This run uses the ASAP7 PDK with modified .lib files. The gates' delay, capacitance and power values were changed, so the results differ from those of the original ASAP7. The other PDK files (.lef, .gds, wire RC) are unchanged.

`src/rtl/ws2812b_frame_sched_if.sv`:
```
// Frame-buffer read port and serial bit stream between the WS2812B refresh
// scheduler (master) and the frame buffer / HL encoder pair (slave).
interface ws2812b_frame_sched_if #(
  parameter int ADDR_W = 6
);
  logic              rd_en;
  logic [ADDR_W-1:0] rd_addr;
  logic [23:0]       rd_data;
  logic              bit_valid;
  logic              bit_data;
  logic              bit_ready;

  modport master (
    output rd_en, rd_addr, bit_valid, bit_data,
    input  rd_data, bit_ready
  );

  modport slave (
    input  rd_en, rd_addr, bit_valid, bit_data,
    output rd_data, bit_ready
  );
endinterface

```
`src/rtl/ws2812b_frame_sched.sv`:
```
// WS2812B refresh scheduler: periodic frame scan, GRB serialisation, latch gap.
// Optional BRIGHT_SCALE_EN adds i_bright, a per-byte right shift applied on load.
module ws2812b_frame_sched #(
  parameter int LED_NUM      = 64,
  parameter int ADDR_W       = 6,
  parameter int T_RESET      = 15000,
  parameter int FRAME_PERIOD = 1000000
) (
  input  logic                  i_sys_clk,
  input  logic                  i_sys_rst_n,
  input  logic                  i_en,
`ifdef BRIGHT_SCALE_EN
  input  logic [1:0]            i_bright,
`endif
  ws2812b_frame_sched_if.master io_led,
  output logic                  o_rst_gap,
  output logic                  o_buf_lock,
  output logic                  o_frame_done,
  output logic                  o_overrun
);

  localparam int TW = (FRAME_PERIOD > 1) ? $clog2(FRAME_PERIOD) : 1;
  localparam int GW = $clog2(T_RESET + 1);

  typedef enum logic [2:0] {S_IDLE, S_FETCH, S_LOAD, S_SHIFT, S_GAP} state_t;

  state_t            r_state, w_next;
  logic [TW-1:0]     r_timer;
  logic [ADDR_W-1:0] r_pix;
  logic [4:0]        r_bitcnt;
  logic [GW-1:0]     r_gap;
  logic [23:0]       r_shreg;

  logic              w_tick, w_acc, w_last_bit, w_last_pix, w_gap_end;
  logic [23:0]       w_load;

  assign w_tick     = i_en && (r_timer == TW'(FRAME_PERIOD - 1));
  assign w_acc      = (r_state == S_SHIFT) && io_led.bit_ready;
  assign w_last_bit = (r_bitcnt == 5'd23);
  assign w_last_pix = (r_pix == ADDR_W'(LED_NUM - 1));
  assign w_gap_end  = (r_gap == GW'(T_RESET));

`ifdef BRIGHT_SCALE_EN
  assign w_load = {io_led.rd_data[23:16] >> i_bright,
                   io_led.rd_data[15:8]  >> i_bright,
                   io_led.rd_data[7:0]   >> i_bright};
`else
  assign w_load = io_led.rd_data;
`endif

  // Timer keeps running during a frame so the refresh cadence is not stretched.
  always_ff @(posedge i_sys_clk) begin
    if (!i_sys_rst_n || !i_en)                   r_timer <= '0;
    else if (r_timer == TW'(FRAME_PERIOD - 1))   r_timer <= '0;
    else                                         r_timer <= r_timer + 1'b1;
  end

  always_ff @(posedge i_sys_clk) begin
    if (!i_sys_rst_n) r_state <= S_IDLE;
    else              r_state <= w_next;
  end

  always_ff @(posedge i_sys_clk) begin
    if (!i_sys_rst_n) begin
      r_pix    <= '0;
      r_bitcnt <= '0;
      r_gap    <= '0;
      r_shreg  <= '0;
    end else begin
      case (r_state)
        S_IDLE: begin
          r_pix <= '0;
          r_gap <= '0;
        end
        S_LOAD: begin
          r_shreg  <= w_load;
          r_bitcnt <= '0;
        end
        S_SHIFT: if (w_acc) begin
          r_shreg  <= {r_shreg[22:0], 1'b0};
          r_bitcnt <= r_bitcnt + 5'd1;
          if (w_last_bit && !w_last_pix) r_pix <= r_pix + 1'b1;
        end
        S_GAP: r_gap <= r_gap + 1'b1;
        default: ;
      endcase
    end
  end

  always_comb begin
    w_next = r_state;
    case (r_state)
      S_IDLE:  if (w_tick) w_next = S_FETCH;
      S_FETCH: w_next = S_LOAD;
      S_LOAD:  w_next = S_SHIFT;
      S_SHIFT: if (w_acc && w_last_bit) w_next = w_last_pix ? S_GAP : S_FETCH;
      S_GAP:   if (w_gap_end) w_next = S_IDLE;
      default: w_next = S_IDLE;
    endcase
  end

  // The frame_done cycle is the tail of GAP, so buf_lock still covers it.
  always_comb begin
    io_led.rd_en     = 1'b0;
    io_led.rd_addr   = r_pix;
    io_led.bit_valid = 1'b0;
    io_led.bit_data  = 1'b0;
    o_rst_gap        = 1'b0;
    o_frame_done     = 1'b0;
    o_buf_lock       = (r_state != S_IDLE);
    o_overrun        = w_tick && (r_state != S_IDLE);
    case (r_state)
      S_FETCH: io_led.rd_en = 1'b1;
      S_SHIFT: begin
        io_led.bit_valid = 1'b1;
        io_led.bit_data  = r_shreg[23];
      end
      S_GAP: begin
        o_rst_gap    = (r_gap < GW'(T_RESET));
        o_frame_done = w_gap_end;
      end
      default: ;
    endcase
  end

endmodule

```
`src/flat_wrapper.sv`:
```
// flat-port wrapper written by rule: the top's interface ports become plain ports
module ws2812b_frame_sched_flat 
#(
  parameter int LED_NUM      = 64,
  parameter int ADDR_W       = 6,
  parameter int T_RESET      = 15000,
  parameter int FRAME_PERIOD = 1000000
)
  (i_sys_clk, i_sys_rst_n, i_en, o_rst_gap, o_buf_lock, o_frame_done, o_overrun, io_led_rd_en, io_led_rd_addr, io_led_bit_valid, io_led_bit_data, io_led_rd_data, io_led_bit_ready);
  ws2812b_frame_sched_if #(.ADDR_W(ADDR_W)) io_led_i ();
  input  logic i_sys_clk;
  input  logic i_sys_rst_n;
  input  logic i_en;
  output logic o_rst_gap;
  output logic o_buf_lock;
  output logic o_frame_done;
  output logic o_overrun;
  output wire logic [$bits(io_led_i.rd_en)-1:0] io_led_rd_en;
  output wire logic [$bits(io_led_i.rd_addr)-1:0] io_led_rd_addr;
  output wire logic [$bits(io_led_i.bit_valid)-1:0] io_led_bit_valid;
  output wire logic [$bits(io_led_i.bit_data)-1:0] io_led_bit_data;
  input wire logic [$bits(io_led_i.rd_data)-1:0] io_led_rd_data;
  input wire logic [$bits(io_led_i.bit_ready)-1:0] io_led_bit_ready;
  assign io_led_rd_en = io_led_i.rd_en;
  assign io_led_rd_addr = io_led_i.rd_addr;
  assign io_led_bit_valid = io_led_i.bit_valid;
  assign io_led_bit_data = io_led_i.bit_data;
  assign io_led_i.rd_data = io_led_rd_data;
  assign io_led_i.bit_ready = io_led_bit_ready;
  ws2812b_frame_sched #(.LED_NUM(LED_NUM), .ADDR_W(ADDR_W), .T_RESET(T_RESET), .FRAME_PERIOD(FRAME_PERIOD)) u_core (.i_sys_clk(i_sys_clk), .i_sys_rst_n(i_sys_rst_n), .i_en(i_en), .io_led(io_led_i), .o_rst_gap(o_rst_gap), .o_buf_lock(o_buf_lock), .o_frame_done(o_frame_done), .o_overrun(o_overrun));
endmodule
```
`config.mk`:
```
export PLATFORM = asap7
export DESIGN_NAME = ws2812b_frame_sched_flat
export DESIGN_NICKNAME = d
export VERILOG_FILES = /design/src/rtl/ws2812b_frame_sched_if.sv /design/src/rtl/ws2812b_frame_sched.sv /design/src/flat_wrapper.sv
export SDC_FILE = /design/constraint.sdc
export NUM_CORES = 1
export LEC_CHECK = 0
export ABC_AREA = 1
export BUFFER_PORTS_ARGS = -buffer_cell BUFx2_ASAP7_75t_R
export CAP_MARGIN = 20
export CORE_AREA = 1 1 12.4 12.6
export CORNER = TC
export CTS_BUF_LIST = BUFx16f_ASAP7_75t_R
export CTS_CLUSTER_SIZE = 10
export DETAILED_ROUTE_END_ITERATION = 10
export DIE_AREA = 0 0 13.4 13.6
export PLACE_DENSITY_LB_ADDON = 0.15
export SETUP_SLACK_MARGIN = 10.0
export SYNTH_ARGS = -nofsm -noshare
export SYNTH_HDL_FRONTEND = slang
export SYNTH_SLANG_ARGS = --single-unit
export TC_NLDM_LIB_FILES = /design/modified/asap7sc7p5t_AO_RVT_TT_nldm_211120.lib /design/modified/asap7sc7p5t_INVBUF_RVT_TT_nldm_220122.lib /design/modified/asap7sc7p5t_OA_RVT_TT_nldm_211120.lib /design/modified/asap7sc7p5t_SIMPLE_RVT_TT_nldm_211120.lib /design/modified/asap7sc7p5t_SEQ_RVT_TT_nldm_220123.lib
export TNS_END_PERCENT = 1
```
`constraint.sdc`:
```
# times in ps, capacitances in fF
create_clock -name i_sys_clk -period 531 [get_ports i_sys_clk]
set_input_delay 106.2 -clock i_sys_clk [delete_from_list [all_inputs] [get_ports i_sys_clk]]
set_output_delay 106.2 -clock i_sys_clk [all_outputs]
set_load 5 [all_outputs]
```
`asap7_excerpts/config.mk`:
```
# Some lines of asap7/config.mk
# A value set with ?= is a default, which the design's own settings replace.
export DONT_USE_CELLS          = *x1p*_ASAP7* *xp*_ASAP7*
export DONT_USE_CELLS          += SDF* ICG*
export IO_PLACER_H             ?= M4
export IO_PLACER_V             ?= M5
export PLACE_DENSITY ?= 0.60
export MIN_ROUTING_LAYER       ?= M2
export MIN_CLK_ROUTING_LAYER   ?= M4
export MAX_ROUTING_LAYER       ?= M7
```
`asap7_excerpts/tech.lef`:
```
# Some lines of asap7/lef/asap7_tech_1x_201209.lef
LAYER M2
  TYPE ROUTING ;
  DIRECTION HORIZONTAL ;
  WIDTH 0.018 ;
  PITCH 0.045 0.036 ;
END M2
LAYER M3
  TYPE ROUTING ;
  DIRECTION VERTICAL ;
  PITCH 0.036 ;
  WIDTH 0.018 ;
END M3
LAYER M4
  TYPE ROUTING ;
  DIRECTION HORIZONTAL ;
  PITCH 0.048 ;
  WIDTH 0.024 ;
END M4
LAYER M5
  TYPE ROUTING ;
  DIRECTION VERTICAL ;
  PITCH 0.048 ;
  WIDTH 0.024 ;
END M5
LAYER M6
  TYPE ROUTING ;
  DIRECTION HORIZONTAL ;
  PITCH 0.064 ;
  WIDTH 0.032 ;
END M6
LAYER M7
  TYPE ROUTING ;
  DIRECTION VERTICAL ;
  PITCH 0.064 ;
  WIDTH 0.032 ;
  TYPE ROUTING ;
  DIRECTION VERTICAL ;
END M7
# Some lines of asap7/lef/asap7sc7p5t_28_R_1x_220121a.lef
SITE asap7sc7p5t
  CLASS CORE ;
  SIZE 0.054 BY 0.270 ;
END asap7sc7p5t
```
`asap7_excerpts/setRC.tcl`:
```
# Some lines of asap7/setRC.tcl
# Resistance in kohm and capacitance in fF, per um of wire. Final timing uses extracted values instead.
set_layer_rc -layer M2 -resistance 4.62311E-02 -capacitance 1.84542E-01
set_layer_rc -layer M3 -resistance 3.63251E-02 -capacitance 1.53955E-01
set_layer_rc -layer M4 -resistance 2.03083E-02 -capacitance 1.89434E-01
set_layer_rc -layer M5 -resistance 1.93005E-02 -capacitance 1.71593E-01
set_layer_rc -layer M6 -resistance 1.18619E-02 -capacitance 1.76146E-01
set_layer_rc -layer M7 -resistance 1.25311E-02 -capacitance 1.47030E-01
set_wire_rc -signal -resistance 3.23151E-02 -capacitance 1.73323E-01
set_wire_rc -clock -resistance 5.13971E-02 -capacitance 1.44549E-01
```
`asap7_excerpts/modified/cells.lib`:
```
/* modified .lib: these are not the original PDK's values */
/* An excerpt, not the whole library; the values are the modified ones that the flow read. It holds,
   for a selection of cell families, the type with the most total area after synthesis of run 1. It
   also covers part of the worst setup path after synthesis of run 1. Some of that path's arcs have
   their delay table, with only the index points near the path's slews and loads. Further tables are
   examples, with their first few index points only. Units and nominal conditions, the same in each
   file, are given once. Other cells, attributes and tables are omitted. */
/* /design/modified/asap7sc7p5t_AO_RVT_TT_nldm_211120.lib (modified) */
library (asap7sc7p5t_AO_RVT_TT_nldm_211120) {
  delay_model : table_lookup;
  capacitive_load_unit (1,ff);
  leakage_power_unit : "1pW";
  time_unit : "1ps";
  voltage_unit : "1V";
  nom_voltage : 0.7;
  lu_table_template (delay_template_7x7_x1) {
    variable_1 : input_net_transition;
    variable_2 : total_output_net_capacitance;
  }
  cell (AO32x1_ASAP7_75t_R) {
    area : 0.11664;
    leakage_power () {
      value : 98.7268;
    }
    pin (Y) {
      direction : output;
      function : "(A1 * A2 * A3) + (B1 * B2)";
      timing () {
        related_pin : "A1";
        timing_sense : positive_unate;
        timing_type : combinational;
        cell_rise (delay_template_7x7_x1) {
          index_1 ("5, 10");
          index_2 ("0.72, 1.44, 2.88");
          values ( \
            "25.0304, 29.1818, 36.4553", \
            "26.4933, 30.7054, 37.9762" \
          );
        }
      }
    }
    pin (A1) {
      direction : input;
      capacitance : 0.437087;
    }
    pin (A2) {
      direction : input;
      capacitance : 0.362679;
    }
    pin (A3) {
      direction : input;
      capacitance : 0.404834;
    }
    pin (B1) {
      direction : input;
      capacitance : 0.385454;
    }
    pin (B2) {
      direction : input;
      capacitance : 0.348986;
    }
  }
}
/* /design/modified/asap7sc7p5t_INVBUF_RVT_TT_nldm_220122.lib (modified) */
library (asap7sc7p5t_INVBUF_RVT_TT_nldm_211120) {
  lu_table_template (delay_template_7x7_x1) {
    variable_1 : input_net_transition;
    variable_2 : total_output_net_capacitance;
  }
  power_lut_template (power_template_7x7_x1) {
    variable_1 : input_transition_time;
    variable_2 : total_output_net_capacitance;
  }
  cell (BUFx2_ASAP7_75t_R) {
    area : 0.0729;
    leakage_power () {
      value : 73.67;
    }
    pin (Y) {
      direction : output;
      function : "A";
    }
    pin (A) {
      direction : input;
      capacitance : 0.609078;
    }
  }
  cell (BUFx3_ASAP7_75t_R) {
    area : 0.08748;
    pin (Y) {
      direction : output;
      function : "A";
      timing () {
        related_pin : "A";
        timing_sense : positive_unate;
        timing_type : combinational;
        cell_fall (delay_template_7x7_x1) {
          index_1 ("10, 20");
          index_2 ("5.76, 11.52");
          values ( \
            "24.3236, 30.9962", \
            "27.9728, 34.4761" \
          );
        }
      }
    }
    pin (A) {
      direction : input;
      capacitance : 0.717733;
    }
  }
  cell (INVx1_ASAP7_75t_R) {
    area : 0.04374;
    leakage_power () {
      value : 45.5313;
    }
    pin (Y) {
      direction : output;
      function : "!A";
      timing () {
        related_pin : "A";
        timing_sense : negative_unate;
        timing_type : combinational;
        cell_fall (delay_template_7x7_x1) {
          index_1 ("10, 20, 40, 80, 160");
          index_2 ("1.44, 2.88, 5.76");
          values ( \
            "10.7692, 15.727, 25.5982", \
            "14.1768, 19.5058, 29.3588", \
            "18.892, 26.0582, 37.1519", \
            "25.141, 35.1884, 49.971", \
            "33.1132, 47.0274, 67.552" \
          );
        }
      }
      internal_power () {
        related_pin : "A";
        rise_power (power_template_7x7_x1) {
          index_1 ("5, 10, 20");
          index_2 ("0.72, 1.44");
          values ( \
            "0.133734, 0.137233", \
            "0.127861, 0.131162", \
            "0.125802, 0.127888" \
          );
        }
      }
    }
    pin (A) {
      direction : input;
      capacitance : 0.712917;
    }
  }
}
/* /design/modified/asap7sc7p5t_OA_RVT_TT_nldm_211120.lib (modified) */
library (asap7sc7p5t_OA_RVT_TT_nldm_211120) {
  lu_table_template (delay_template_7x7_x1) {
    variable_1 : input_net_transition;
    variable_2 : total_output_net_capacitance;
  }
  cell (OA21x2_ASAP7_75t_R) {
    area : 0.10206;
    leakage_power () {
      value : 149.37;
    }
    pin (Y) {
      direction : output;
      function : "(A1 * B) + (A2 * B)";
      timing () {
        related_pin : "A1";
        timing_sense : positive_unate;
        timing_type : combinational;
        cell_rise (delay_template_7x7_x1) {
          index_1 ("5, 10, 20");
          index_2 ("1.44, 2.88, 5.76");
          values ( \
            "24.8212, 29.161, 36.6934", \
            "26.6109, 30.9477, 38.4708", \
            "30.5063, 34.7773, 42.3136" \
          );
        }
      }
    }
    pin (A1) {
      direction : input;
      capacitance : 0.704449;
    }
    pin (A2) {
      direction : input;
      capacitance : 0.742812;
    }
    pin (B) {
      direction : input;
      capacitance : 0.727271;
    }
  }
}
/* /design/modified/asap7sc7p5t_SIMPLE_RVT_TT_nldm_211120.lib (modified) */
library (asap7sc7p5t_SIMPLE_RVT_TT_nldm_211120) {
  lu_table_template (delay_template_7x7_x1) {
    variable_1 : input_net_transition;
    variable_2 : total_output_net_capacitance;
  }
  power_lut_template (power_template_7x7_x1) {
    variable_1 : input_transition_time;
    variable_2 : total_output_net_capacitance;
  }
  cell (AND2x2_ASAP7_75t_R) {
    area : 0.08748;
    leakage_power () {
      value : 151.284;
    }
    pin (Y) {
      direction : output;
      function : "(A * B)";
      timing () {
        related_pin : "A";
        timing_sense : positive_unate;
        timing_type : combinational;
        cell_rise (delay_template_7x7_x1) {
          index_1 ("5, 10, 20");
          index_2 ("1.44, 2.88");
          values ( \
            "20.4065, 24.1694", \
            "21.6785, 25.4301", \
            "24.1028, 27.848" \
          );
        }
      }
    }
    pin (A) {
      direction : input;
      capacitance : 0.570325;
    }
    pin (B) {
      direction : input;
      capacitance : 0.62106;
    }
  }
  cell (NAND2x1_ASAP7_75t_R) {
    area : 0.08748;
    leakage_power () {
      value : 86.6737;
    }
    pin (Y) {
      direction : output;
      function : "(!A) + (!B)";
      timing () {
        related_pin : "B";
        timing_sense : negative_unate;
        timing_type : combinational;
        cell_rise (delay_template_7x7_x1) {
          index_1 ("20, 40, 80");
          index_2 ("5.76, 11.52");
          values ( \
            "27.3203, 45.6694", \
            "33.453, 51.6814", \
            "44.706, 63.5111" \
          );
        }
      }
      internal_power () {
        related_pin : "B";
        rise_power (power_template_7x7_x1) {
          index_1 ("5, 10, 20");
          index_2 ("0.72, 1.44, 2.88");
          values ( \
            "0.205529, 0.213704, 0.220326", \
            "0.197443, 0.203849, 0.211258", \
            "0.189444, 0.194318, 0.201701" \
          );
        }
      }
    }
    pin (A) {
      direction : input;
      capacitance : 1.03969;
    }
    pin (B) {
      direction : input;
      capacitance : 1.03985;
    }
  }
  cell (NAND2x2_ASAP7_75t_R) {
    area : 0.1458;
    pin (Y) {
      direction : output;
      function : "(!A) + (!B)";
      timing () {
        related_pin : "B";
        timing_sense : negative_unate;
        timing_type : combinational;
        cell_rise (delay_template_7x7_x1) {
          index_1 ("20, 40");
          index_2 ("1.44, 2.88, 5.76, 11.52");
          values ( \
            "10.7606, 13.5354, 18.2411, 27.4785", \
            "14.3882, 18.1171, 24.0657, 33.6094" \
          );
        }
      }
    }
    pin (A) {
      direction : input;
      capacitance : 2.01815;
    }
    pin (B) {
      direction : input;
      capacitance : 2.1415;
    }
  }
  cell (NOR2x1_ASAP7_75t_R) {
    area : 0.08748;
    leakage_power () {
      value : 66.4709;
    }
    pin (Y) {
      direction : output;
      function : "(!A * !B)";
    }
    pin (A) {
      direction : input;
      capacitance : 0.881197;
    }
    pin (B) {
      direction : input;
      capacitance : 0.895118;
    }
  }
  cell (NOR3x1_ASAP7_75t_R) {
    area : 0.16038;
    pin (Y) {
      direction : output;
      function : "(!A * !B * !C)";
      timing () {
        related_pin : "C";
        timing_sense : negative_unate;
        timing_type : combinational;
        cell_rise (delay_template_7x7_x1) {
          index_1 ("20, 40");
          index_2 ("2.88, 5.76");
          values ( \
            "30.2143, 44.234", \
            "35.1165, 49.4485" \
          );
        }
      }
    }
    pin (A) {
      direction : input;
      capacitance : 1.15794;
    }
    pin (B) {
      direction : input;
      capacitance : 1.12482;
    }
    pin (C) {
      direction : input;
      capacitance : 1.08698;
    }
  }
  cell (OR3x1_ASAP7_75t_R) {
    area : 0.08748;
    leakage_power () {
      value : 61.2476;
    }
    pin (Y) {
      direction : output;
      function : "(A) + (B) + (C)";
      timing () {
        related_pin : "A";
        timing_sense : positive_unate;
        timing_type : combinational;
        cell_rise (delay_template_7x7_x1) {
          index_1 ("5, 10, 20");
          index_2 ("0.72, 1.44, 2.88");
          values ( \
            "13.8369, 17.0196, 23.0679", \
            "15.5796, 18.7563, 24.8142", \
            "18.5696, 21.754, 27.8185" \
          );
        }
      }
    }
    pin (A) {
      direction : input;
      capacitance : 0.579679;
    }
    pin (B) {
      direction : input;
      capacitance : 0.542001;
    }
    pin (C) {
      direction : input;
      capacitance : 0.542281;
    }
  }
  cell (XNOR2x2_ASAP7_75t_R) {
    area : 0.16038;
    leakage_power () {
      value : 158.48;
    }
    pin (Y) {
      direction : output;
      function : "(A * B) + (!A * !B)";
      timing () {
        related_pin : "A";
        timing_sense : positive_unate;
        timing_type : combinational;
        when : "B";
        cell_rise (delay_template_7x7_x1) {
          index_1 ("5, 10");
          index_2 ("1.44, 2.88, 5.76");
          values ( \
            "24.1316, 28.2042, 35.1981", \
            "25.404, 29.476, 36.4713" \
          );
        }
      }
    }
    pin (A) {
      direction : input;
      capacitance : 0.953202;
    }
    pin (B) {
      direction : input;
      capacitance : 0.921541;
    }
  }
}
/* /design/modified/asap7sc7p5t_SEQ_RVT_TT_nldm_220123.lib (modified) */
library (asap7sc7p5t_SEQ_RVT_TT_nldm_220123) {
  lu_table_template (delay_template_7x7) {
    variable_1 : input_net_transition;
    variable_2 : total_output_net_capacitance;
  }
  power_lut_template (passive_power_template_7x1) {
    variable_1 : input_transition_time;
  }
  cell (DFFHQNx1_ASAP7_75t_R) {
    area : 0.2916;
    leakage_power () {
      value : 215.953;
    }
    pin (QN) {
      direction : output;
      function : "IQN";
      timing () {
        related_pin : "CLK";
        timing_sense : non_unate;
        timing_type : rising_edge;
        cell_fall (delay_template_7x7) {
          index_1 ("5, 10");
          index_2 ("0.72, 1.44");
          values ( \
            "39.9489, 44.5536", \
            "41.4791, 46.0825" \
          );
        }
      }
    }
    pin (CLK) {
      direction : input;
      capacitance : 0.427262;
      internal_power () {
        when : "(!D * !QN)";
        fall_power (passive_power_template_7x1) {
          index_1 ("5, 10");
          values ( \
            "0.413163, 0.410692" \
          );
        }
      }
    }
    pin (D) {
      direction : input;
      capacitance : 0.50294;
    }
    ff (IQN,IQNN) {
      clocked_on : "CLK";
      next_state : "!D";
    }
  }
}
```
# results with the modified .lib
# [After elaboration in Yosys (flattened, before gate mapping)]
# Index checks and enable logic that the tools add are counted.
# Widths: inputs -> output; s select.
[classes] reduce_logical=18 n_addsub=4 mux=18 n_lt_le_gt_ge=1 eq_ne=13
[ops] cell="$pmux 24 s2" n=1
[ops] cell="$pmux 14 s2" n=1
[ops] cell="$mux 24" n=1
[ops] cell="$add 20x1->20 const B" n=1
[ops] cell="$eq 20x20->1 const B" n=1
[ops] cell="$pmux 3 s5" n=1
[ops] cell="$add 14x1->14 const B" n=1
[ops] cell="$eq 14x14->1 const B" n=1
[ops] cell="$lt 14x14->1 const B" n=1
[ops] cell="$mux 3" n=4
[ops] cell="$mux 6" n=2
[ops] cell="$pmux 6 s2" n=1
[ops] cell="$pmux 5 s2" n=1
[ops] cell="$add 6x1->6 const B" n=1
[ops] cell="$eq 3x2->1 const B" n=2
[ops] cell="$eq 6x6->1 const B" n=1
[ops] cell="$ne 2x1->1 const B" n=3
[ops] cell="$reduce_and 3->1" n=2
[ops] cell="$reduce_bool 2->1" n=3
[ops] cell="$add 5x1->5 const B" n=1
[ops] cell="$eq 5x5->1 const B" n=1
[ops] cell="$logic_and 1x1->1" n=5
[ops] cell="$mux 1" n=5
[ops] cell="$mux 5" n=1
[ops] cell="9 further kinds" n=12
[word_totals] input_bits=28 elab_cells=60 output_inout_bits=13 regBits=72

# [Logic depth before layout (Yosys ltp)]
# Gate-level depths: netlist of run 1.
[logic_depth] ltp_word=6 mapped_depth=9 depth_no_buf=9

# [Worst setup path before layout of run 1]
# No wires, ideal clock.
[synth_path] kind="reg2out" start="reg u_core.r_state[0]" end="out o_overrun" n_path_buf=1 path_stages_with_launch=7 t_arrival_ps=208.1 setup_slack_ps=216.7 required_ps=424.8 cell_sequence="DFFHQNx1 -> BUFx3 -> NAND2x2 -> INVx1 -> NAND2x1 -> INVx1 -> NOR3x1"
[synth_between] elab_chain_len=2
[synth_rtl] element="start: declaration" line_no="ws2812b_frame_sched.sv:27" rtl="state_t r_state, w_next;"
[synth_rtl] element="start signal: assignment" line_no="ws2812b_frame_sched.sv:60" rtl="else r_state <= w_next;"
[synth_rtl] element="$reduce_bool 3->1"
[synth_rtl] element="via o_buf_lock" line_no="flat_wrapper.sv:15" rtl="output logic o_buf_lock;"
[synth_rtl] element="$logic_and 1x1->1" line_no="ws2812b_frame_sched.sv:111" rtl="o_overrun = w_tick && (r_state != S_IDLE);"
[synth_rtl] element="end: declaration" line_no="flat_wrapper.sv:17" rtl="output logic o_overrun;"
# The timed path passes the listed nets, and every way through them passes these cells.

# [Worst setup path after layout of run 1]
[layout_path] start="reg u_core.r_state[1]" end="out o_frame_done"
[layout_between] elab_chain_len=2
[layout_rtl] element="$eq 3x3->1" line_no="ws2812b_frame_sched.sv:112" rtl="case (r_state)"
[layout_rtl] element="$mux 1" line_no="ws2812b_frame_sched.sv:112"
[layout_rtl] element="end: declaration" line_no="flat_wrapper.sv:16" rtl="output logic o_frame_done;"
# Every way passes these cells.

# [The excerpt's cells in the synthesized netlist of run 1]
[synth_cell_usage] lib_cell="DFFHQNx1" n=72 area_um2=20.995
[synth_cell_usage] lib_cell="NAND2x1" n=81 area_um2=7.086
[synth_cell_usage] lib_cell="INVx1" n=96 area_um2=4.199
[synth_cell_usage] lib_cell="AO32x1" n=25 area_um2=2.916
[synth_cell_usage] lib_cell="OA21x2" n=26 area_um2=2.654
[synth_cell_usage] lib_cell="AND2x2" n=29 area_um2=2.537
[synth_cell_usage] lib_cell="NOR2x1" n=26 area_um2=2.274
[synth_cell_usage] lib_cell="OR3x1" n=13 area_um2=1.137
[synth_cell_usage] lib_cell="BUFx2" n=14 area_um2=1.021
[synth_cell_usage] lib_cell="NOR3x1" n=5 area_um2=0.802
[synth_cell_usage] lib_cell="NAND2x2" n=5 area_um2=0.729
[synth_cell_usage] lib_cell="XNOR2x2" n=1 area_um2=0.160
[synth_cell_usage] lib_cell="BUFx3" n=1 area_um2=0.087
[synth_cell_usage] lib_cell="other types (18)" n=113 area_um2=13.122
[synth_cell_usage] lib_cell="total" n=507 area_um2=59.720

# [Cell delays on the worst setup path before layout of run 1]
# No wires, ideal clock.
[synth_launch] kind="reg2out" launch_clk_at_ps=0.0
[synth_path_arcs] lib_cell="DFFHQNx1" pins="CLK to QN" edges="rise to fall" input_transition_ps=0.0 output_load_fF=0.72 cell_delay_ps=38.4
[synth_path_arcs] lib_cell="BUFx3" pins="A to Y" edges="fall to fall" input_transition_ps=16.5 output_load_fF=7.92 cell_delay_ps=29.1
[synth_path_arcs] lib_cell="NAND2x2" pins="B to Y" edges="fall to rise" input_transition_ps=22.2 output_load_fF=3.11 cell_delay_ps=14.4
[synth_path_arcs] lib_cell="INVx1" pins="A to Y" edges="rise to fall" input_transition_ps=21.6 output_load_fF=3.23 cell_delay_ps=21.2
[synth_path_arcs] lib_cell="NAND2x1" pins="B to Y" edges="fall to rise" input_transition_ps=27.0 output_load_fF=7.71 cell_delay_ps=35.7
[synth_path_arcs] lib_cell="INVx1" pins="A to Y" edges="rise to fall" input_transition_ps=61.9 output_load_fF=2.09 cell_delay_ps=26.3
[synth_path_arcs] lib_cell="NOR3x1" pins="C to Y" edges="fall to rise" input_transition_ps=29.5 output_load_fF=5.00 cell_delay_ps=43.0
[synth_capture] t_arrival_ps=208.1 required_ps=424.8 setup_slack_ps=216.7

# results with the modified .lib
==> flow_summary.yaml, run 1 <==
run_status:
  status: "complete, no violations"
routing:
  wirelength_um: 1000
  detail-route-antenna-nets: 0
  wl_per_cell_um: 1.58
  drc: 0
  drt_iter0_drc: 73
  first_pass_iters: 3
  vias: 4003
  via_per_inst: 6.31
clock_network:
  path_clk_slew_ps: 10
  cts-resized-gates: 0
  cts_htree_levels: 3
  cts_tree: "done"
  clockBufferDepth: 2
  cts-root-buf: "BUFx16f"
  ctsHoldBuffers: 0
  cts_sinks: 72
  insertion_delay_ps: 49
  cts_made_buffers: 9
  cts_setup_buffers: 0
logic_synthesis:
  syn-num-nets: 535
  synthXorXnorAreaFrac_pct: 0.537
  synth_common_cells: "96 x INVx1, 81 x NAND2x1, 72 x DFFHQNx1"
  synth_top_area_share_pct: 35.2
  synth_largest_area_cell: "DFFHQNx1"
  synthAdderAreaFrac_pct: 0
  avgSynthCellArea_um2: 0.118
  yosysMostFrequentCell: "INVx1"
  syn_area_um2: 59.7
  syn_inst: 507
  ys_seq_area_share_pct: 35.2
  synth_comb_area_leader: "simple AND/OR/NAND/NOR gates"
  yosys_warnings: 1
  ys_seq_elements: 72
  synth-simple-area-share_pct: 36.6
  async_flop_share_pct: 0
  synth_area_leaders: "DFFHQNx1 35%, NAND2x1 12%, INVx1 7.0%"
  synth-compound-area-share_pct: 17.4
  yosysUniqueCellTypes: 31
  ys.flop_type: "DFFHQNx1"
floorplan:
  io_pins: 41
  rows: 42
  die_w_um: 13.4
  core_um2: 129
  die_h_um: 13.6
  start_util_pct: 46.4
  die_area_um2: 182
critical_path:
  arrival_ps: 305
  r2r_end: "u_core.r_shreg[23]"
  r2r-start: "u_core.r_state[2]"
  reg2reg_depth: 6
  cp-start-kind: "flip-flop"
  worstSetupPathDepth: 5
  path_delay_family: "simple AND/OR/NAND/NOR gates"
  end_kind: "output pin"
  crit_top_cell: "NOR2x1"
  required_ps: 425
  worstPathCellList: "NAND2x2 -> NOR2x1 -> INVx1 -> NOR2x1 -> BUFx2"
  slowest_stage: "NOR2x1"
  slowest_delay_ps: 63
  crit_type: "flip-flop to output pin"
  rrSetupSlack_ps: 160
  cp_num_buf_inv: 2
  crit_fanout: 13
power:
  p_sw_w: 0.000120
  p_comb_share_pct: 19.2
  power_density_nw_per_um2: 6100
  clockPowerShare_pct: 48.9
  p_leak_nw: 52.8
  swShare_pct: 29.2
  p_seq_share_pct: 31.9
  peakVddDrop_v: 0.00208
  p_int_w: 0.000291
global_route:
  grt_max_degree: 33
  grt_use_total_pct: 7.37
  grt.overflow.total: 0
  grt_pass1_vias: 4030
  grt_pass1_wl_um: 1720
placement:
  placed_cell_area_um2: 64.2
  globalplace.congestion: 0.505
  dp_hpwl_um: 741
  dp.cells: 619
  port_buffers: 40
timing:
  slew_headroom_pct: 32.7
  tns_ps: 0
  period_minus_slack_ps: 411
  fin_crit_sh_pct: 77.4
  worstMarginPinSlew_ps: 215
  rsz0062_at_grt: "no"
  slew_viol_final: 0
  max_freq_ghz: 2.43
  setup_viol: 0
  hold_viol: 0
  fin_hold_ws_ps: 48.8
  skew_ps: 3.47
worst_hold_path:
  min_path_type: "flip-flop to flip-flop"
  min_to: "u_core.r_timer[9]"
  hold_start: "u_core.r_timer[9]"
  hold_depth: 1
cells_and_area:
  final_util_pct: 52.4
  fin_area_um2: 67.4
  n_antenna_cell: 0
  layout-drive-gt1-share_pct: 25.6
  area_growth_syn_to_layout_pct: 12.8
  fin_cells: 634
  num-fill-cells: 722
  nets: 574
job:
  drv_cap: 0
-- registers in the layout, summed over array words and instances, names as in the netlist --
name / cells
u_core.r_bitcnt: 5
u_core.r_timer: 20
u_core.r_gap: 14
u_core.io_led.rd_addr: 6
u_core.r_shreg: 24
u_core.r_state: 3
-- stage by stage --
step | worst slack [ps] | power [W]
floorplan | 217 | 0.000203
global placement | 160 | 0.000213
detailed placement | 160 | 0.000213
CTS | 117 | 0.000414
global route | 103 | 0.000425
finish | 120 | 0.000411
-- how the worst max path moves through the flow --
stage / start / end / slack (ps)
finish: u_core.r_state[1] / o_frame_done / 120
detailed placement: u_core.r_state[2] / u_core.r_shreg[8] / 160
global placement: u_core.r_state[2] / u_core.r_shreg[8] / 160
CTS: u_core.r_state[1] / o_frame_done / 117
floorplan: u_core.r_state[0] / o_overrun / 217
global route: u_core.r_state[1] / o_frame_done / 103
-- per-layer routing --
metal | track usage [%] | vias to the layer above | wire [um]
M7 | 0 | - | 0
M6 | 0 | 0 | 0
M5 | 2.59 | 0 | 43
M4 | 2.53 | 46 | 45
M3 | 16.0 | 125 | 527
M2 | 14.7 | 2132 | 386
M1 | - | 1700 | -
-- kinds of logic (layout without fill, tap and decap cells) --
group                  Yosys count  after routing
flip-flops                      72             72
XOR/XNOR                         2              2
AND/OR/NAND/NOR                215            215
AO/OA/AOI/OAI                   95             95
buffers and inverters          123            166
-- layout make-up --
type / count / area (um^2) / area share (%)
clock buffers: 9 / 2.89 / 4.28
clock inverters: 6 / 0.321 / 0.476
inverters: 107 / 4.88 / 7.25
multi-input cells: 312 / 32.6 / 48.4
flip-flops and latches: 72 / 21.0 / 31.2
well taps: 84 / 2.45 / 3.63
repair buffers: 44 / 3.27 / 4.85
-- power groups by stage --
stage	clock, W	sequential [W]	combinational (W)
final	0.000201	0.000131	0.0000788
after global routing	0.000210	0.000131	0.0000828
after CTS	0.000204	0.000131	0.0000795
after detailed placement	0	0.000134	0.0000793
after global placement	0	0.000134	0.0000789
after floorplan	0	0.000133	0.0000702
-- cells in the final DEF (no fill, tap or decap), drive strengths merged --
master  instances
AND2           29
AND3           21
AND4            2
AO21           14
AO32           25
AOI21          24
AOI221          1
BUF            53
DFFHQN         72
INV           113
NAND2          86
NAND3          26
NOR2           29
NOR3            5
OA21           26
OA211           2
OAI21           3
OR2             2
OR3            13
OR4             2
XNOR2           1
XOR2            1
Power figures use the tool's default switching activity.
==> run 2: changes to the inputs <==
Settings changed: ABC_AREA 1 to 0, CORE_AREA 1 1 12.4 12.6 to 1 1 11.7 11.9, DIE_AREA 0 0 13.4 13.6 to 0 0 12.7 12.9.
Clock period 531 ps to 427 ps, I/O delays scaled along.
# results with the modified .lib
==> run 2 against run 1 <==
Against the previous run:
- global-route usage is 0.44 points lower
- clock power increased by 28%
- setup slack worse by 100 ps
- cell area decreased by 13%
- hold slack improved by 6.3 ps
- cell count decreased by 19%
- wire length shrank 6.8%
- sequential power increased by 11%
- clock-buffer cell count did not move
- register-to-register slack worse by 96 ps
==> flow_summary.yaml, run 2 <==
run_status:
  status: "complete, no violations"
critical_path:
  required_ps: 342
  end_kind: "output pin"
  arrival_ps: 322
  crit_type: "flip-flop to output pin"
  crit_fanout: 5
  cp-start-kind: "flip-flop"
floorplan:
  rows: 40
  die_area_um2: 164
  start_util_pct: 45.2
  die_h_um: 12.9
  io_pins: 41
  core_um2: 115
  die_w_um: 12.7
timing:
  slew_headroom_pct: 52.6
  hold_viol: 0
  tns_ps: 0
  max_freq_ghz: 2.46
  rsz0062_at_grt: "no"
  slew_viol_final: 0
  fin_crit_sh_pct: 95.3
  skew_ps: 3.24
  setup_viol: 0
  worstMarginPinSlew_ps: 152
  period_minus_slack_ps: 407
global_route:
  grt_max_degree: 39
  grt_use_total_pct: 6.93
  grt_pass1_vias: 3270
  grt_pass1_wl_um: 1500
  grt.overflow.total: 0
cells_and_area:
  layout-drive-gt1-share_pct: 37.7
  area_growth_syn_to_layout_pct: 13.5
  final_cell_mix: "72 x DFFHQNx1, 53 x INVx1, 40 x BUFx2"
  num-fill-cells: 612
  largest_reg_flops: 24
  mostFrequentLayoutCell: "DFFHQNx1"
  top_regs: "u_core.r_shreg (24), u_core.r_timer (20), u_core.r_gap (14)"
  n_antenna_cell: 0
  final_util_pct: 51.3
  regMostFlops: "u_core.r_shreg"
  nets: 458
routing:
  route.m3.wl_um: 429
  drc: 0
  detail-route-antenna-nets: 0
  wirelength_um: 934
  wl_m4_um: 64
  first_pass_iters: 3
  drt_iter0_drc: 73
  wl_m2_um: 416
  vias: 3582
  highest_layer: "M5"
  via_per_inst: 6.96
  wl_per_cell_um: 1.81
logic_synthesis:
  syn-num-nets: 426
  yosysMostFrequentCell: "DFFHQNx1"
  avgSynthCellArea_um2: 0.130
  yosys_warnings: 1
  yosysUniqueCellTypes: 31
  synth_top_area_share_pct: 40.4
  syn_inst: 398
  ys_seq_area_share_pct: 40.4
  synth_area_leaders: "DFFHQNx1 40%, AO222x2 7.8%, AND2x2 5.6%"
  synth_largest_area_cell: "DFFHQNx1"
  ys.flop_type: "DFFHQNx1"
  syn_area_um2: 51.9
  async_flop_share_pct: 0
  ys_seq_elements: 72
  synth_common_cells: "72 x DFFHQNx1, 52 x INVx1, 33 x AND2x2"
placement:
  globalplace.congestion: 0.522
  port_buffers: 40
  dp_hpwl_um: 642
clock_network:
  path_clk_slew_ps: 11
  clockBufferDepth: 2
  insertion_delay_ps: 48
  cts-root-buf: "BUFx16f"
  cts_tree: "done"
  ctsHoldBuffers: 0
  cts_made_buffers: 9
  cts_htree_levels: 3
  cts_sinks: 72
job:
  drv_cap: 0
power:
  peakVddDrop_v: 0.00404
  power_density_nw_per_um2: 7000
  p_seq_share_pct: 35.4
  p_int_w: 0.000319
  clockPowerShare_pct: 62.2
  swShare_pct: 22.7
  p_comb_share_pct: 2.3
  p_sw_w: 0.0000937
  p_leak_nw: 48.1
worst_hold_path:
  min_path_type: "flip-flop to flip-flop"
run 2: cell types whose count changed in the layout (fill, tap and decap cells not counted), moves of 14 or more:
cell,delta
NAND3x1,-25
AND3x1,+14
AO222x2,+23
AO32x1,-25
NAND2x1,-58
AOI21x1,-23
INVx1,-47
OA21x2,-14
run 2: power groups by stage:
| stage | clock network [W] | registers (W) | logic (W) |
|---|---|---|---|
| 2_1_floorplan | 0 | 0.000149 | 0.00000558 |
| 3_3_place_gp | 0 | 0.000150 | 0.00000973 |
| 3_5_place_dp | 0 | 0.000150 | 0.00000968 |
| 4_1_cts | 0.000260 | 0.000146 | 0.00000977 |
| 5_1_grt | 0.000267 | 0.000146 | 0.0000102 |
| 6_report | 0.000257 | 0.000146 | 0.00000966 |
run 2: routing by layer:
metal	track usage, %	vias up
M6	0	0
M3	12.7	161
M1	-	1464
M7	0	-
M2	17.3	1929
M4	1.64	28
M5	2.32	0
run 2: critical path, cell delays in order, from the launching register on:
cell and delay [ps]:
DFFHQNx1 58, OR5x2 70, NOR2x1 23, AND5x1 48
AND5x1 44, BUFx2 29
run 2: worst paths after layout:
| kind | startpoint | end | slack, ps | cells after the start |
|---|---|---|---|---|
| worst min register to register | u_core.io_led.rd_addr[5] | u_core.io_led.rd_addr[5] | 55 | 1 |
| worst max register to register | u_core.r_timer[0] | u_core.r_timer[8] | 64 | 6 |
| worst max-delay path | u_core.r_timer[0] | o_overrun | 20 | 5 |
| worst min-delay path | u_core.io_led.rd_addr[5] | u_core.io_led.rd_addr[5] | 55 | 1 |
run 2: cell families after synthesis:
logic type             share of synthesized area, %
XOR/XNOR                                       3.09
buffers and inverters                          8.29
AO/OA/AOI/OAI                                  16.0
AND/OR/NAND/NOR                                32.2
flip-flops                                     40.4
run 2: through the flow:
step	worst slack [ps]	total power, W	hold WS [ps]	cells	area [um^2]
floorplan	88.8	0.000155	52.7	398	51.9
global placement	63.3	0.000159	55.8	497	55.4
detailed placement	63.2	0.000159	55.7	497	55.4
CTS	10.2	0.000416	55.8	513	58.7
global route	12.6	0.000423	56.3	515	58.9
finish	19.9	0.000413	55.1	515	58.9
run 2: cell type report:
class,instances,area [um^2],area share (%)
inverter,52,2.27,3.86
sequential,72,21.0,35.6
tap,80,2.33,3.96
clock inverter,7,0.452,0.767
timing repair buffer,45,3.35,5.69
clock buffer,9,2.89,4.90
multi-input combinational,250,26.6,45.2
run 2: what timing repair did:
| item | 4_1_cts | 5_1_grt |
|---|---|---|
| setup buffers | 0 | 2 |
| endpoints found under the setup margin | 0 | 1 |
| gates resized for setup | 0 | 1 |
==> run 3: changes to the inputs <==
Settings changed: CELL_PAD_IN_SITES_DETAIL_PLACEMENT set to 2, CELL_PAD_IN_SITES_GLOBAL_PLACEMENT set to 2, CORE_AREA 1 1 11.7 11.9 to 1 1 12.7 12.9, DIE_AREA 0 0 12.7 12.9 to 0 0 13.7 13.9.
# results with the modified .lib
==> run 3 against run 2 <==
Against the previous run:
- clock skew up 0.17 ps
- combinational power up 2%
- cell area about the same
- sequential share of layout area about the same
- critical path depth unchanged
- non-clock buffer count down 1
- flip-flop and latch count unchanged
- total power down 1.0%
- fmax about the same
- clock-buffer cell count unchanged
- wire length up 15%
- first-iteration DRC count up 47%
- critical path type unchanged
- critical endpoint unchanged
- largest cell class unchanged
- largest power group unchanged
==> flow_summary.yaml, run 3 (synthesis results as in run 2) <==
cells_and_area:
  final_cell_mix: "72 x DFFHQNx1, 57 x INVx1, 40 x BUFx2"
  largest_reg_flops: 24
  area_growth_syn_to_layout_pct: 13.5
  num-fill-cells: 830
  regMostFlops: "u_core.r_shreg"
  top_regs: "u_core.r_shreg (24), u_core.r_timer (20), u_core.r_gap (14)"
  n_antenna_cell: 0
  layout-drive-gt1-share_pct: 36.4
  nets: 457
  mostFrequentLayoutCell: "DFFHQNx1"
floorplan:
  die_w_um: 13.7
  core_um2: 135
  rows: 43
  io_pins: 41
  start_util_pct: 38.3
  die_area_um2: 190
  die_h_um: 13.9
critical_path:
  crit_type: "flip-flop to output pin"
  required_ps: 342
  r2r-start: "u_core.r_timer[0]"
  slowest_stage: "OR5x1"
  slowest_delay_ps: 64
  startpoint: "u_core.r_timer[0]"
  worstPathCellList: "OR5x1 -> NOR2x1 -> AND5x1 -> AND5x1 -> BUFx2"
  crit_top_cell: "AND5x1"
  crit_fanout: 5
  cp-start-kind: "flip-flop"
  arrival_ps: 322
  end_kind: "output pin"
routing:
  detail-route-antenna-nets: 0
  via_per_inst: 6.99
  wirelength_um: 1070
  drt_iter0_drc: 107
  wl_m2_um: 497
  first_pass_iters: 3
  wl_m4_um: 46
  vias: 3634
  drc: 0
  wl_per_cell_um: 2.06
  route.m3.wl_um: 495
timing:
  fin_hold_ws_ps: 55.8
  slew_viol_final: 0
  max_freq_ghz: 2.46
  skew_ps: 3.41
  setup_viol: 0
  tns_ps: 0
  period_minus_slack_ps: 407
  fin_crit_sh_pct: 95.4
  slew_headroom_pct: 51.7
  hold_viol: 0
  rsz0062_at_grt: "no"
  worstMarginPinSlew_ps: 155
placement:
  port_buffers: 40
  globalplace.congestion: 0.525
  dp_hpwl_um: 743
clock_network:
  ctsHoldBuffers: 0
  cts_setup_buffers: 1
  insertion_delay_ps: 50
  clockBufferDepth: 2
  cts_made_buffers: 9
  cts-root-buf: "BUFx16f"
  cts_htree_levels: 3
  cts_tree: "done"
  path_clk_slew_ps: 10
  cts-resized-gates: 0
  cts_sinks: 72
global_route:
  grt_max_degree: 25
  grt_pass1_wl_um: 1710
  grt_pass1_vias: 3588
  grt_use_total_pct: 6.97
  grt.overflow.total: 0
worst_hold_path:
  min_path_type: "flip-flop to flip-flop"
  hold_start: "u_core.io_led.rd_addr[5]"
job:
  drv_cap: 0
power:
  p_leak_nw: 47.8
  power_density_nw_per_um2: 6930
  peakVddDrop_v: 0.00257
run_status:
  status: "complete, no violations"
-- run 3: cell types whose count changed in the layout (fill, tap and decap cells not counted) --
cell	before	now
INVx3	4	1
OR5x1	7	8
INVx1	53	57
BUFx3	5	4
OR5x2	1	0
INVx2	2	1
-- run 3: per-layer routing --
| metal | GRT usage, % | up-vias | part of all wire (%) |
|---|---|---|---|
| M7 | 0 | - | 0 |
| M6 | 0 | 0 | 0 |
| M5 | 2.89 | 0 | 2.9 |
| M4 | 1.74 | 34 | 4.3 |
| M3 | 13.0 | 112 | 46 |
| M2 | 16.5 | 2026 | 46 |
| M1 | - | 1462 | - |
-- run 3: power by group --
part	switching, W	total, W	leakage [nW]	internal (W)
Clock	0.0000858	0.000252	2.71	0.000166
Combinational	0.00000495	0.00000981	30.3	0.00000482
Sequential	0.000000434	0.000146	14.8	0.000146
-- run 3: final timing paths --
path,to,slack [ps],cells past startpoint
setup reg to reg,u_core.r_timer[19],57,6
hold / removal,u_core.io_led.rd_addr[5],56,1
hold reg to reg,u_core.io_led.rd_addr[5],56,1
setup / recovery,o_overrun,20,5
-- run 3: layout make-up --
class | instances | area, um^2 | area share, %
Multi-Input combinational cell | 250 | 26.6 | 45.2
Clock buffer | 9 | 2.89 | 4.90
Timing Repair Buffer | 44 | 3.27 | 5.55
Tap cell | 86 | 2.51 | 4.26
Sequential cell | 72 | 21.0 | 35.7
Clock inverter | 7 | 0.350 | 0.594
Inverter | 52 | 2.27 | 3.86
-- run 3: worst max-delay path: cells and delay by family, from the launching register on --
| family | cells | cell delay, ps |
|---|---|---|
| flops | 1 | 59 |
| simple gates | 4 | 182 |
| buf+inv | 1 | 30 |
-- run 3: through the flow --
stage	total power, W	setup WS [ps]	instance area, um^2	util, %	std cells
after floorplan	0.000155	88.8	51.9	-	398
final	0.000408	19.8	58.9	43.5	520
after detailed placement	0.000159	58.9	55.6	41.0	503
after global placement	0.000159	62.2	55.6	41.0	503
after global routing	0.000419	12.1	58.9	43.5	520
after CTS	0.000412	20.0	58.9	43.5	520
